### src/rtl/pc_call_sequencer.sv
// Program-counter sequencer and call/return controller for the PIC16C57 core.
// Drives the 2-level return stack and inserts the one-cycle flush after taken events.
module pc_call_sequencer #(
    parameter int              PC_W      = 11,
    parameter logic [PC_W-1:0] RST_VEC   = {PC_W{1'b1}},
    parameter int              STK_DEPTH = 2
) (
    input  logic            clk,
    input  logic            rst,
    input  logic            stall,
    input  logic            op_valid,
    input  logic [2:0]      op,
    input  logic [8:0]      k_in,
    input  logic [7:0]      pcl_data,
    input  logic [1:0]      pa_in,
    input  logic [PC_W-1:0] stk_top,
    output logic [PC_W-1:0] pc,
    output logic [1:0]      stk_cmd,
    output logic [PC_W-1:0] stk_data,
    output logic            flush,
    output logic [1:0]      depth,
    output logic            stk_ovf,
    output logic            stk_unf
);

    localparam logic [1:0] CMD_NOP  = 2'd0;
    localparam logic [1:0] CMD_PUSH = 2'd1;
    localparam logic [1:0] CMD_POP  = 2'd2;

    localparam logic [2:0] OP_GOTO   = 3'd1;
    localparam logic [2:0] OP_CALL   = 3'd2;
    localparam logic [2:0] OP_RETLW  = 3'd3;
    localparam logic [2:0] OP_SKIP   = 3'd4;
    localparam logic [2:0] OP_PCL_WR = 3'd5;

    localparam logic [1:0] DEPTH_MAX = 2'(STK_DEPTH);

    typedef enum logic {
        ST_RUN   = 1'b0,
        ST_FLUSH = 1'b1
    } state_t;

    state_t          state;
    logic [PC_W-1:0] pc_inc;
    logic [PC_W-1:0] goto_tgt;
    logic [PC_W-1:0] call_tgt;
    logic [PC_W-1:0] pcl_tgt;
    logic            op_live;

    assign pc_inc   = pc + PC_W'(1);
    assign goto_tgt = PC_W'({pa_in, k_in});
    assign call_tgt = PC_W'({pa_in, 1'b0, k_in[7:0]});
    assign pcl_tgt  = PC_W'({pa_in, 1'b0, pcl_data});
    assign stk_data = pc;

    // An op is only acted upon in RUN, out of reset and not stalled.
    assign op_live = rst && !stall && op_valid && (state == ST_RUN);

    always_comb begin
        stk_cmd = CMD_NOP;
        if (op_live) begin
            case (op)
                OP_CALL:  stk_cmd = CMD_PUSH;
                OP_RETLW: stk_cmd = CMD_POP;
                default:  stk_cmd = CMD_NOP;
            endcase
        end
    end

    always_ff @(posedge clk) begin
        if (!rst) begin
            state   <= ST_RUN;
            pc      <= RST_VEC;
            flush   <= 1'b0;
            depth   <= 2'd0;
            stk_ovf <= 1'b0;
            stk_unf <= 1'b0;
        end else if (!stall) begin
            if (state == ST_FLUSH) begin
                pc    <= pc_inc;
                state <= ST_RUN;
                flush <= 1'b0;
            end else begin
                pc    <= pc_inc;
                state <= ST_RUN;
                flush <= 1'b0;
                if (op_valid) begin
                    case (op)
                        OP_GOTO: begin
                            pc    <= goto_tgt;
                            state <= ST_FLUSH;
                            flush <= 1'b1;
                        end
                        OP_CALL: begin
                            pc    <= call_tgt;
                            state <= ST_FLUSH;
                            flush <= 1'b1;
                        end
                        OP_RETLW: begin
                            pc    <= stk_top;
                            state <= ST_FLUSH;
                            flush <= 1'b1;
                        end
                        OP_SKIP: begin
                            state <= ST_FLUSH;
                            flush <= 1'b1;
                        end
                        OP_PCL_WR: begin
                            pc    <= pcl_tgt;
                            state <= ST_FLUSH;
                            flush <= 1'b1;
                        end
                        default: ;
                    endcase
                end
            end

            // Depth saturates at both ends; the stack itself still sees the command.
            if (stk_cmd == CMD_PUSH) begin
                if (depth == DEPTH_MAX) stk_ovf <= 1'b1;
                else                    depth   <= depth + 2'd1;
            end else if (stk_cmd == CMD_POP) begin
                if (depth == 2'd0) stk_unf <= 1'b1;
                else               depth   <= depth - 2'd1;
            end
        end
    end

endmodule

### config.mk
export PLATFORM = asap7
export DESIGN_NAME = pc_call_sequencer
export DESIGN_NICKNAME = d
export VERILOG_FILES = /design/src/rtl/pc_call_sequencer.sv
export SDC_FILE = /design/constraint.sdc
export NUM_CORES = 1
export LEC_CHECK = 0
export ABC_CLOCK_PERIOD_IN_PS = 590
export BUFFER_PORTS_ARGS = -buffer_cell BUFx3_ASAP7_75t_R
export CORE_MARGIN = 3
export CORE_UTILIZATION = 53
export CORNER = TC
export CTS_BUF_LIST = BUFx8_ASAP7_75t_R
export DETAILED_ROUTE_END_ITERATION = 10
export PLACE_DENSITY = 0.95
export SLEW_MARGIN = 30
export SYNTH_ARGS = -nofsm -noshare
export SYNTH_HDL_FRONTEND = slang
export SYNTH_SLANG_ARGS = --single-unit
### constraint.sdc
# times in ps, capacitances in fF
create_clock -name clk -period 590 [get_ports clk]
set_input_delay 147.5 -clock clk [delete_from_list [all_inputs] [get_ports clk]]
set_output_delay 147.5 -clock clk [all_outputs]
set_load 3 [all_outputs]
### Word level (Yosys, flattened, before mapping)

Cells that the tools add are included.

| word-level totals | value |
|---|---|
| register bits after elaboration | 16 |
| word-level logic and storage cells | 43 |
| output and inout bits | 29 |

| cells by class | value |
|---|---|
| reduce and logical (&&, ||, !) cells | 10 |
| add/sub/neg operators | 3 |
| bitwise gates (word level) | 3 |
| muxes and demuxes | 12 |
| equal/unequal tests | 10 |

Operator list:

| kind | count |
|---|---|
| $pmux W11 S4 | 1 |
| $mux W11 | 2 |
| $add A11 B1 Y11 const B | 1 |
| $mux W2 | 5 |
| $reduce_and A4 Y1 | 2 |
| $eq A3 B2 Y1 const B | 2 |
| $eq A3 B3 Y1 const B | 2 |
| $reduce_or A5 Y1 | 1 |
| $eq A2 B2 Y1 const B | 2 |
| $ne A2 B2 Y1 const B | 2 |
| $pmux W2 S2 | 1 |
| $eq A3 B1 Y1 const B | 1 |
| $logic_and A1 B1 Y1 | 3 |
| $mux W1 | 3 |
| $not A1 Y1 | 3 |
| $reduce_and A3 Y1 | 1 |
| $add A2 B1 Y2 const B | 1 |
| $eq A2 B1 Y1 const B | 1 |
| $logic_not A2 Y1 | 1 |
| $reduce_bool A2 Y1 | 1 |
| $sub A2 B1 Y2 const B | 1 |
| $logic_not A1 Y1 | 1 |

### Depth between registers and ports, before layout

Gate-level depths: netlist of the first run.

| logic depth | value |
|---|---|
| depth after elaboration | 8 |
| mapped depth | 7 |
| mapped depth without buffers | 6 |

### Worst setup path before layout of the first run

Ideal clock, no wire load.

| path | value |
|---|---|
| path kind | input to output |
| from | input stall |
| to | output stk_cmd[0] |
| path slack | 169.5 ps |
| stages on the path | 4 |
| data arrival time | 273.0 ps |
| cell sequence | INVx1 > AND2x2 > AND3x1 > AND2x2 |

| between the ends | value |
|---|---|
| word-level cells in the longest chain between the ends | 5 |

RTL lines:

| element | RTL line | RTL |
|---|---|---|
| from (decl) | 10 | `input logic stall,` |
| $logic_not A1 Y1 | n/a |  |
| $logic_and A1 B1 Y1 (3 in a row) | 57 | `assign op_live = rst && !stall && op_valid && (state == ST_RUN);` |
| $mux W2 | 61 | `if (op_live) begin` |
| to (decl) | 18 | `output logic [1:0] stk_cmd,` |

No other way between the ends.

### Final worst setup path of the first run

Same ends and word-level chain as after synthesis.

==> impl_results.md, run 1 <==
- Critical Path Source: stall
- CP max-delay cell: INVx1
- Placer Congestion: 0.512
- Gr busiest metal: M3
- Share of cells above drive strength 1: 0.461
- Fmax: 2030 MHz
- Core Area: approximately 31 sq um
- Pleak: 23.1 nW
- Avg Cell Area, Syn: 0.110 sq um
- Syn_nets: 204
- Largest net degree at the start of global routing: 20
- Slew HR: 0.639
- Commonest non-fill, non-tap cell in the layout: BUFx3
- Worst hold path class: reg2reg
- Routed Antenna Nets: 0
- Root Driver: BUFx8
- Num CTS Buffers: 3
- Final setup viols: 0
- WL final: 585 um
- Ys Warns: 1
- Worst hold path cell count: 2
- GR M2 Demand/Resource: 0.0762
- Final worst path period share: 0.834
- M4 usage in global routing: 0.0603
- Via-per-instance ratio: 6.74
- Fin worst setup slack: 97.8 ps
- DPL Wire Length: 524 um
- HP Start: stk_ovf
- Share of the yosys chip area belonging to registers: 0.254
- Setup repair after global routing missed its margin: no
- Clock skew: 1.35 ps
- # nets final: 256
- Pins Over Slew Limit: 0
- Max incr delay on CP: 42 ps
- Worst R2R Path Depth: 5
- 1st-iter DRT viols: 62
- Fillcell total: between 150 and 200
- Hold_buf cts: 0
- Clock Tree Buf Depth: 2
- DRC Markers: 0
- Initial core utilization: 0.584
- Power Density: 4710 nW/um^2
- Rows: 20
- Final std cells w/o fill: roughly 260
- WP buf/inv: 3
- CTS clk-pin slew, worst paths: 13 ps
- Cells after synthesis: ~170
- Htree depth: 1
- Area Growth Syn to Fin: 33.0%
- Max cap viols: 0
- Number of distinct library cells after synthesis: 24
- Vias in the first global route: 1,669
- Levels on crit path: 6
- Worst-Skew Late Latency: 44 ps
- Number of synthesized register bits: 16
- Commonest non-fill, non-tap cells in the layout: BUFx3 (65), INVx1 (24), AO21x1 (23)
- Total GRT Usage: 0.0500
- CP cell instances: BUFx3 > INVx1 > AND2x2 > AND3x1 > AND2x2 > BUFx3
- Ant. Diodes: 0
- Die Height: 11.9 um
- Post-Place Worst Slack: 100 ps
- Placed Cells incl. Taps: 254
- Hold Slack: 68.8 ps
- Overflow after GRT: 0
- Req. time, crit path: ~440 ps
- Element type at the critical path end: output port
- Status: complete, no violations
- Port-buffer cells: 65
- Critical setup path kind: in2out
- WP data arrival: 345 ps
- GRT M3 Usage: 0.0888
- CTS resizes: 0
- DR vias: roughly 1.7k
- CTS tree: done
- Worst-path maximum fanout: 16
- Total Power: about 0.12 mW
- Pin slew with the least headroom to its limit: 116 ps
- VDD IR max: 0.00364 V
- Postcts setup bufs: 0
- First-pass GRT wire length: 884 um
- Worst setup SP type: input pin
- DIE WIDTH: 11.9 um
- Crit path max-delay family: simple AND/OR/NAND/NOR gates
- WL/cell: 2.28 um
- Reg-to-Reg Start: pc[0]
- Final Hold Violating Endpoints: 0
- Clock period minus worst slack: 492 ps
- Setup TNS: 0 ps
- Die ar.: about 140 sq um
- First-pass DRT Iterations: 4
- Post-synthesis cell area: 18.4 sq um
- Clock Sinks: 16
- IO Count: between 60 and 70
registers in the layout, summed over array words and instances (netlist names):
signal   count
state        1
pc          11
stk_unf      1
stk_ovf      1
depth        2
path summary, 6_finish.rpt:
path	to	slack, ps
max reg2reg	pc[10]	296
min	stk_ovf	69
min reg2reg	stk_ovf	69
max	stk_cmd[0]	98
per-stage QoR:
step / cell area [sq um] / util
3_5_place_dp: 23.9 / 0.760
2_1_floorplan: 18.4 / -
6_report: 24.5 / 0.776
4_1_cts: 24.5 / 0.776
5_1_grt: 24.5 / 0.776
3_3_place_gp: 23.9 / 0.760
cell families after synthesis:
family,count (synthesis),share of synthesized area
DFF,16,0.254
buffers and inverters,42,0.128
AOI/OAI and AO/OA,62,0.378
xor gates and xnor gates,2,0.0174
and+or+nand+nor,45,0.222
synth_stat cells:
master    instances  area share
AND2x2           15       0.071
AND3x1           10       0.048
AND4x1            1      0.0056
AO21x1           23        0.11
AO221x1          10       0.079
AO22x1            7       0.050
AO32x1            4       0.025
AOI21x1           1      0.0063
AOI221x1          1       0.011
AOI22x1           2       0.016
BUFx2            18       0.071
DFFHQNx1         16        0.25
INVx1            24       0.057
NAND2x1           4       0.019
NOR2x1            3       0.014
NOR3x1            1      0.0087
OA211x2           3       0.019
OA21x2           10       0.056
OAI21x1           1      0.0063
OR2x2             2      0.0095
OR3x1             5       0.024
OR4x1             4       0.022
XNOR2x2           1      0.0087
XOR2x2            1      0.0087
area by class of cell:
class	instances	area (sq um)	share of cell area
clock buffers	3	0.525	0.0215
inverters	24	1.05	0.0429
multi-input cells	109	11.4	0.465
flip-flops and latches	16	4.67	0.191
well taps	40	1.17	0.0477
repair buffers	65	5.69	0.233
metal layers:
| layer | up-vias | wire length, um |
|---|---|---|
| M6 | 0 | 0 |
| M5 | 0 | 42 |
| M1 | 689 | - |
| M2 | 880 | 156 |
| M7 | - | 0 |
| M4 | 29 | 144 |
| M3 | 134 | 242 |
worst reg2reg max path, stage by stage, from the launching register on:
cell      delay [ps]
DFFHQNx1          65
OR4x1             52
OR4x1             55
OR3x1             43
OA211x2           36
OR4x1             38
where the power goes:
| group | switching, mW | internal, mW |
|---|---|---|
| sequential | 0.00287 | 0.0365 |
| clock | 0.0104 | 0.0173 |
| combinational | 0.0229 | 0.0251 |
| total | 0.0362 | 0.0789 |
(Power assumes the default switching activity.)
==> run 2, diff against run 1 <==
--- a/config.mk
+++ b/config.mk
@@ -5,14 +5,14 @@
 export SDC_FILE = /design/constraint.sdc
 export NUM_CORES = 1
 export LEC_CHECK = 0
-export ABC_CLOCK_PERIOD_IN_PS = 590
+export ABC_CLOCK_PERIOD_IN_PS = 409
 export BUFFER_PORTS_ARGS = -buffer_cell BUFx3_ASAP7_75t_R
 export CORE_MARGIN = 3
-export CORE_UTILIZATION = 53
+export CORE_UTILIZATION = 45
 export CORNER = TC
 export CTS_BUF_LIST = BUFx8_ASAP7_75t_R
 export DETAILED_ROUTE_END_ITERATION = 10
-export PLACE_DENSITY = 0.95
+export PLACE_DENSITY = 0.87
 export SLEW_MARGIN = 30
 export SYNTH_ARGS = -nofsm -noshare
 export SYNTH_HDL_FRONTEND = slang
==> constraint.sdc (replaced) <==
# times in ps, capacitances in fF
create_clock -name clk -period 409 [get_ports clk]
set_input_delay 102.25 -clock clk [delete_from_list [all_inputs] [get_ports clk]]
set_output_delay 102.25 -clock clk [all_outputs]
set_load 3 [all_outputs]
==> run 2 against run 1 <==
  * Count of clock-buffer cells in the layout is the same
  * Routed wire length shrank 9.4%
  * Power grew 43%
  * Die area grew 8.6%
  * Design area grew 0.83%
  * Clock power grew 42%
  * Clock skew shrank 0.30 ps
  * Non-clock buffer count grew 1
  * Sequential cell count is the same
  * First-iteration DRC count grew 44%
  * Critical path depth is the same
==> impl_results.md, run 2 (synthesis results as in run 1) <==
- Status: complete, no violations (unchanged)
- Placer Congestion: 0.490 (was 0.512)
- Largest register FFs: 11 (unchanged)
- # nets final: 257 (was 256)
- DR WL M3: 194 um (was 242 um)
- Hold Path End: stk_unf (was stk_ovf)
- Slew HR: 0.648 (was 0.639)
- 1st-iter DRT viols: 89 (was 62)
- Ant. Diodes: 0 (unchanged)
- VDD IR max: 0.00232 V (was 0.00364 V)
- Hold_buf cts: 0 (unchanged)
- WL/cell: 2.02 um (was 2.28 um)
- CTS tree: done (unchanged)
- Req. time, crit path: 307 ps (was 443 ps)
- Rows: 22 (was 20)
- Worst hold path class: reg2reg (unchanged)
- Critical setup path kind: in2out (unchanged)
- Final Hold Violating Endpoints: 0 (unchanged)
- Max cap viols: 0 (unchanged)
- Routed M2 length: 152 um (was 156 um)
- Element type at the critical path end: output port (unchanged)
- Total GRT Usage: 0.0412 (was 0.0500)
- Final worst path period share: 0.908
- Top reg by flops: pc (unchanged)
- Via-per-instance ratio: 6.31 (was 6.74)
- M4 wire len: 127 um (was 144 um)
- Clock Tree Buf Depth: 2 (unchanged)
- Pins Over Slew Limit: 0 (unchanged)
- First-pass DRT Iterations: 4 (unchanged)
- Max incr delay on CP: 42 ps (about the same)
- Fin util: 0.657 (was 0.776)
- Root Driver: BUFx8 (unchanged)
- First-pass GRT wire length: 785 um (was 884 um)
- Final setup viols: 0 (unchanged)
- Initial core utilization: 0.490 (was 0.584)
- CTS clk-pin slew, worst paths: 13 ps (about the same)
- WL final: 530 um (was 585 um)
- Overflow after GRT: 0 (unchanged)
- Levels on crit path: 6 (unchanged)
- DRC Markers: 0 (unchanged)
- Combinational Power Share: 0.417 (about the same)
- Vias in the first global route: 1,599 (was 1,669)
- Pin slew with the least headroom to its limit: 113 ps (was 116 ps)
- Fmax: between 2000 and 3000 MHz
- Num CTS Buffers: 3 (unchanged)
- Flip-flop and latch area: 4.67 sq um (unchanged)
- WP buf/inv: 3 (unchanged)
- CP max-delay cell: AND3x1 (was INVx1)
- CP cell instances: BUFx3 > INVx1 > AND2x2 > AND3x1 > AND2x2 > BUFx3 (unchanged)
- Share of cells above drive strength 1: 0.463 (was 0.461)
- DR vias: 1,652 (was 1,732)
- Clock Sinks: 16 (unchanged)
- Crit path max-delay family: simple AND/OR/NAND/NOR gates (unchanged)
- Switch share: 0.307 (was 0.314)
- Register share of total power: 0.344 (was 0.342)
- R2r endpoint: pc[10] (unchanged)
- Largest net degree at the start of global routing: 20 (unchanged)
- WP data arrival: 269 ps (was 345 ps)
- Worst-Skew Late Latency: 43 ps (was 44 ps)
- CTS resizes: 0 (unchanged)
- Power Density: 6680 nW/um^2 (was 4710 nW/um^2)
- Worst setup SP type: input pin (unchanged)
- Setup repair after global routing missed its margin: no (unchanged)
- Commonest non-fill, non-tap cell in the layout: BUFx3 (unchanged)
- Reg-to-Reg Start: pc[0] (unchanged)
- HP Start: stk_unf (was stk_ovf)
- IO Count: 66 (unchanged)
- Fillcell total: 207 (was 164)
- Setup TNS: 0 ps (unchanged)
- Htree depth: 1 (unchanged)
- Clock network power share: 0.239 (was 0.241)
- Worst hold path cell count: 2 (unchanged)
- Commonest non-fill, non-tap cells in the layout: BUFx3 (66), INVx1 (24), AO21x1 (23) (was BUFx3 (65), INVx1 (24), AO21x1 (23))
- Worst-path maximum fanout: 13 (was 16)
- Footprint of the multi-input gates: 11.4 sq um (unchanged)
- Routed Antenna Nets: 0 (unchanged)
- Clock skew: 1.05 ps (was 1.35 ps)
- Reg2reg setup slack: 122 ps (was 296 ps)
- DIE WIDTH: 12.4 um (was 11.9 um)
- Core Area: 37.5 sq um (was 31.5 sq um)
- Die Height: 12.4 um (was 11.9 um)
- Worst R2R Path Depth: 5 (unchanged)
- Port-buffer cells: 65 (unchanged)
- Area Growth Syn to Fin: 34.1% (was 33.0%)
- Pleak: 23.2 nW (was 23.1 nW)
- DPL Wire Length: 468 um (was 524 um)
- Die ar.: 154 sq um (was 141 sq um)
- Postcts setup bufs: 0 (unchanged)
- Cell-internal power: 0.114 mW (was 0.0789 mW)
- Psw: 0.0506 mW (was 0.0362 mW)
- Top flop regs: pc: 11 flops, depth: 2 flops (unchanged)
- Clock period minus worst slack: 371 ps
run 2: cell types whose count changed in the layout (fill, tap and decap cells not counted), sizes merged:
| cell | change |
|---|---|
| BUF | +1 |
run 2: final cells by class:
class / count / area share
Multi-Input combinational cell: 109 / 0.461
Timing Repair Buffer: 66 / 0.234
Sequential cell: 16 / 0.189
Tap cell: 44 / 0.0520
Inverter: 24 / 0.0426
Clock buffer: 3 / 0.0213
run 2: worst register-to-register path, stage delays in order, from the launching register on:
cell and delay (ps):
DFFHQNx1 64, OR4x1 51, OR4x1 53, OR3x1 41, OA211x2 35, OR4x1 38
run 2: worst max path at each step:
| stage | startpoint | end |
|---|---|---|
| 6_report | op[2] | stk_cmd[0] |
| 5_1_grt | op[2] | stk_cmd[0] |
| 4_1_cts | op[2] | stk_cmd[0] |
| 3_5_place_dp | op[2] | stk_cmd[0] |
| 3_3_place_gp | op[2] | stk_cmd[0] |
| 2_1_floorplan | stall | stk_cmd[0] |
run 2: per-layer routing:
layer / global-route usage / share of wire
M5: 0.0287 / 0.11
M7: 0 / 0
M4: 0.0465 / 0.24
M6: 0 / 0
M2: 0.0687 / 0.29
M3: 0.0646 / 0.37
run 2: power groups by stage:
stage	clock network [mW]	logic (mW)	registers [mW]
5_1_grt	0.0412	0.0727	0.0570
2_1_floorplan	0	0.0500	0.0573
6_report	0.0393	0.0686	0.0567
3_3_place_gp	0	0.0690	0.0578
3_5_place_dp	0	0.0694	0.0579
4_1_cts	0.0394	0.0696	0.0567
run 2: metrics by stage:
stage	total power, mW	std cells	setup slack [ps]	hold slack [ps]	area, sq um
after floorplan	0.107	167	79.0	72.5	18.4
after global placement	0.127	259	39.9	68.2	24.1
after detailed placement	0.127	259	37.8	68.5	24.1
after CTS	0.166	262	37.7	69.0	24.7
after global routing	0.171	262	32.6	70.8	24.7
final	0.165	262	37.6	68.6	24.7
==> run 3, diff against run 2 <==
--- a/config.mk
+++ b/config.mk
@@ -7,12 +7,14 @@
 export LEC_CHECK = 0
 export ABC_CLOCK_PERIOD_IN_PS = 409
 export BUFFER_PORTS_ARGS = -buffer_cell BUFx3_ASAP7_75t_R
+export CAP_MARGIN = 20
 export CORE_MARGIN = 3
 export CORE_UTILIZATION = 45
 export CORNER = TC
 export CTS_BUF_LIST = BUFx8_ASAP7_75t_R
 export DETAILED_ROUTE_END_ITERATION = 10
 export PLACE_DENSITY = 0.87
+export RECOVER_POWER = 25
 export SLEW_MARGIN = 30
 export SYNTH_ARGS = -nofsm -noshare
 export SYNTH_HDL_FRONTEND = slang
==> run 3 against run 2 <==
  * Register-to-register slack barely moved
  * Fmax fell by 0.93%
  * Clock power barely moved
  * Sequential cell count did not move
  * Design area fell by 0.65%
  * Global-route usage did not move
  * Critical path depth did not move
  * Via count fell by 0.42%
  * Combinational power fell by 1%
  * Sequential share of layout area rose by 0.12 points
  * Routed wire length rose by 0.38%
  * Highest routed layer unchanged
  * Worst hold slack got worse by 0.38 ps
==> impl_results.md, run 3 (synthesis results as in run 1) <==
- CP cell instances: BUFx2 > INVx1 > AND2x2 > AND3x1 > AND2x2 > BUFx3 (was BUFx3 > INVx1 > AND2x2 > AND3x1 > AND2x2 > BUFx3)
- First-pass GRT wire length: 785 um (unchanged)
- Req. time, crit path: 307 ps (about the same)
- Pins Over Slew Limit: 0 (unchanged)
- Postcts setup bufs: 0 (unchanged)
- Die ar.: 154 sq um (unchanged)
- Worst setup SP type: input pin (unchanged)
- Root Driver: BUFx8 (unchanged)
- Final setup viols: 0 (unchanged)
- Worst-Skew Late Latency: 43 ps (about the same)
- Hold_buf cts: 0 (unchanged)
- Largest register FFs: 11 (unchanged)
- Initial core utilization: 0.490 (unchanged)
- Ant. Diodes: 0 (unchanged)
- # nets final: 257 (unchanged)
- DRC Markers: 0 (unchanged)
- Top reg by flops: pc (unchanged)
- Power Density: 6680 nW/um^2 (about the same)
- WP data arrival: 273 ps (was 269 ps)
- Pleak: 22.6 nW (was 23.2 nW)
- CTS tree: done (unchanged)
- Commonest non-fill, non-tap cell in the layout: BUFx3 (unchanged)
- Rows: 22 (unchanged)
- WP buf/inv: 3 (unchanged)
- IO Count: 66 (unchanged)
- Total GRT Usage: 0.0412 (unchanged)
- 1st-iter DRT viols: 86 (was 89)
- Setup repair after global routing missed its margin: no (unchanged)
- Clock skew: 0.987 ps (was 1.05 ps)
- Slew HR: 0.650 (was 0.648)
- WL/cell: 2.03 um (was 2.02 um)
- Routed Antenna Nets: 0 (unchanged)
- CTS clk-pin slew, worst paths: 13 ps (about the same)
- Htree depth: 1 (unchanged)
- Vias in the first global route: 1,599 (unchanged)
- Largest net degree at the start of global routing: 20 (unchanged)
- Overflow after GRT: 0 (unchanged)
- DIE WIDTH: 12.4 um (unchanged)
- DPL Wire Length: 468 um (unchanged)
- Pin slew with the least headroom to its limit: 112 ps (was 113 ps)
- Final Hold Violating Endpoints: 0 (unchanged)
- Placed Cells incl. Taps: 259 (unchanged)
- Max incr delay on CP: 42 ps (about the same)
- CP max-delay cell: AND3x1 (unchanged)
- Area Growth Syn to Fin: 33.2% (was 34.1%)
- Placer Congestion: 0.490 (unchanged)
- WL final: 532 um (was 530 um)
- Final worst path period share: 0.917 (was 0.908)
- Worst-path maximum fanout: 13 (unchanged)
- Commonest non-fill, non-tap cells in the layout: BUFx3 (55), INVx1 (24), AO21x1 (23) (was BUFx3 (66), INVx1 (24), AO21x1 (23))
- Core Area: 37.5 sq um (unchanged)
- CTS resizes: 0 (unchanged)
- Max cap viols: 0 (unchanged)
- Most used cell, CP: AND2x2
- Port-buffer cells: 65 (unchanged)
- DR vias: 1,645 (was 1,652)
- Clock Tree Buf Depth: 2 (unchanged)
- First-pass DRT Iterations: 2 (was 4)
- Crit path max-delay family: simple AND/OR/NAND/NOR gates (unchanged)
- Share of cells above drive strength 1: 0.463 (unchanged)
- Status: complete, no violations (unchanged)
- Final std cells w/o fill: 262 (unchanged)
- Setup TNS: 0 ps (unchanged)
- Fmax: 2670 MHz (was 2690 MHz)
- Clock period minus worst slack: 375 ps (was 371 ps)
- Die Height: 12.4 um (unchanged)
- Critical setup path kind: in2out (unchanged)
- Top flop regs: pc: 11 flops, depth: 2 flops (unchanged)
- Via-per-instance ratio: 6.28 (was 6.31)
- Clock Sinks: 16 (unchanged)
- Num CTS Buffers: 3 (unchanged)
- VDD IR max: 0.00231 V (was 0.00232 V)
- Element type at the critical path end: output port (unchanged)
- Worst hold path class: reg2reg (unchanged)
run 3: through the flow:
stage	area [sq um]	util	setup WS, ps	power [mW]	hold slack (ps)
3_5_place_dp	24.1	0.643	37.8	0.127	68.5
5_1_grt	24.5	0.653	28.7	0.170	70.4
3_3_place_gp	24.1	0.643	39.9	0.127	68.2
6_report	24.5	0.653	34.1	0.164	68.2
2_1_floorplan	18.4	-	79.0	0.107	72.5
4_1_cts	24.7	0.657	37.7	0.166	69.0
run 3: power by group:
part / total, mW / switching, mW / internal, mW
clock network: 0.0393 / 0.0144 / 0.0249
logic: 0.0676 / 0.0322 / 0.0354
registers: 0.0567 / 0.00394 / 0.0527
run 3: final cells by class:
cell class                 instances  area, sq um
clock buffer                       3        0.525
fill                             214         13.0
inverter                          24         1.05
multi-input combinational        109         11.4
sequential                        16         4.67
tap                               44         1.28
timing repair buffer              66         5.61
run 3: worst register-to-register path, stage by stage, from the launching register on:
cell,delay (ps)
DFFHQNx1,64
OR4x1,50
OR4x1,53
OR3x1,42
OA211x2,35
OR4x1,38
run 3: metal layers:
layer / part of all wire / track usage / wire, um
M4: 0.22 / 0.0465 / 117
M7: 0 / 0 / 0
M3: 0.37 / 0.0646 / 195
M6: 0 / 0 / 0
M2: 0.31 / 0.0687 / 163
M5: 0.11 / 0.0287 / 56
run 3: worst paths after layout:
check / to / start / slack [ps] / cells past startpoint
setup / recovery: stk_cmd[0] / op[2] / 34 / 6
setup reg to reg: pc[10] / pc[0] / 122 / 5
hold / removal: stk_unf / stk_unf / 68 / 2
hold reg to reg: stk_unf / stk_unf / 68 / 2
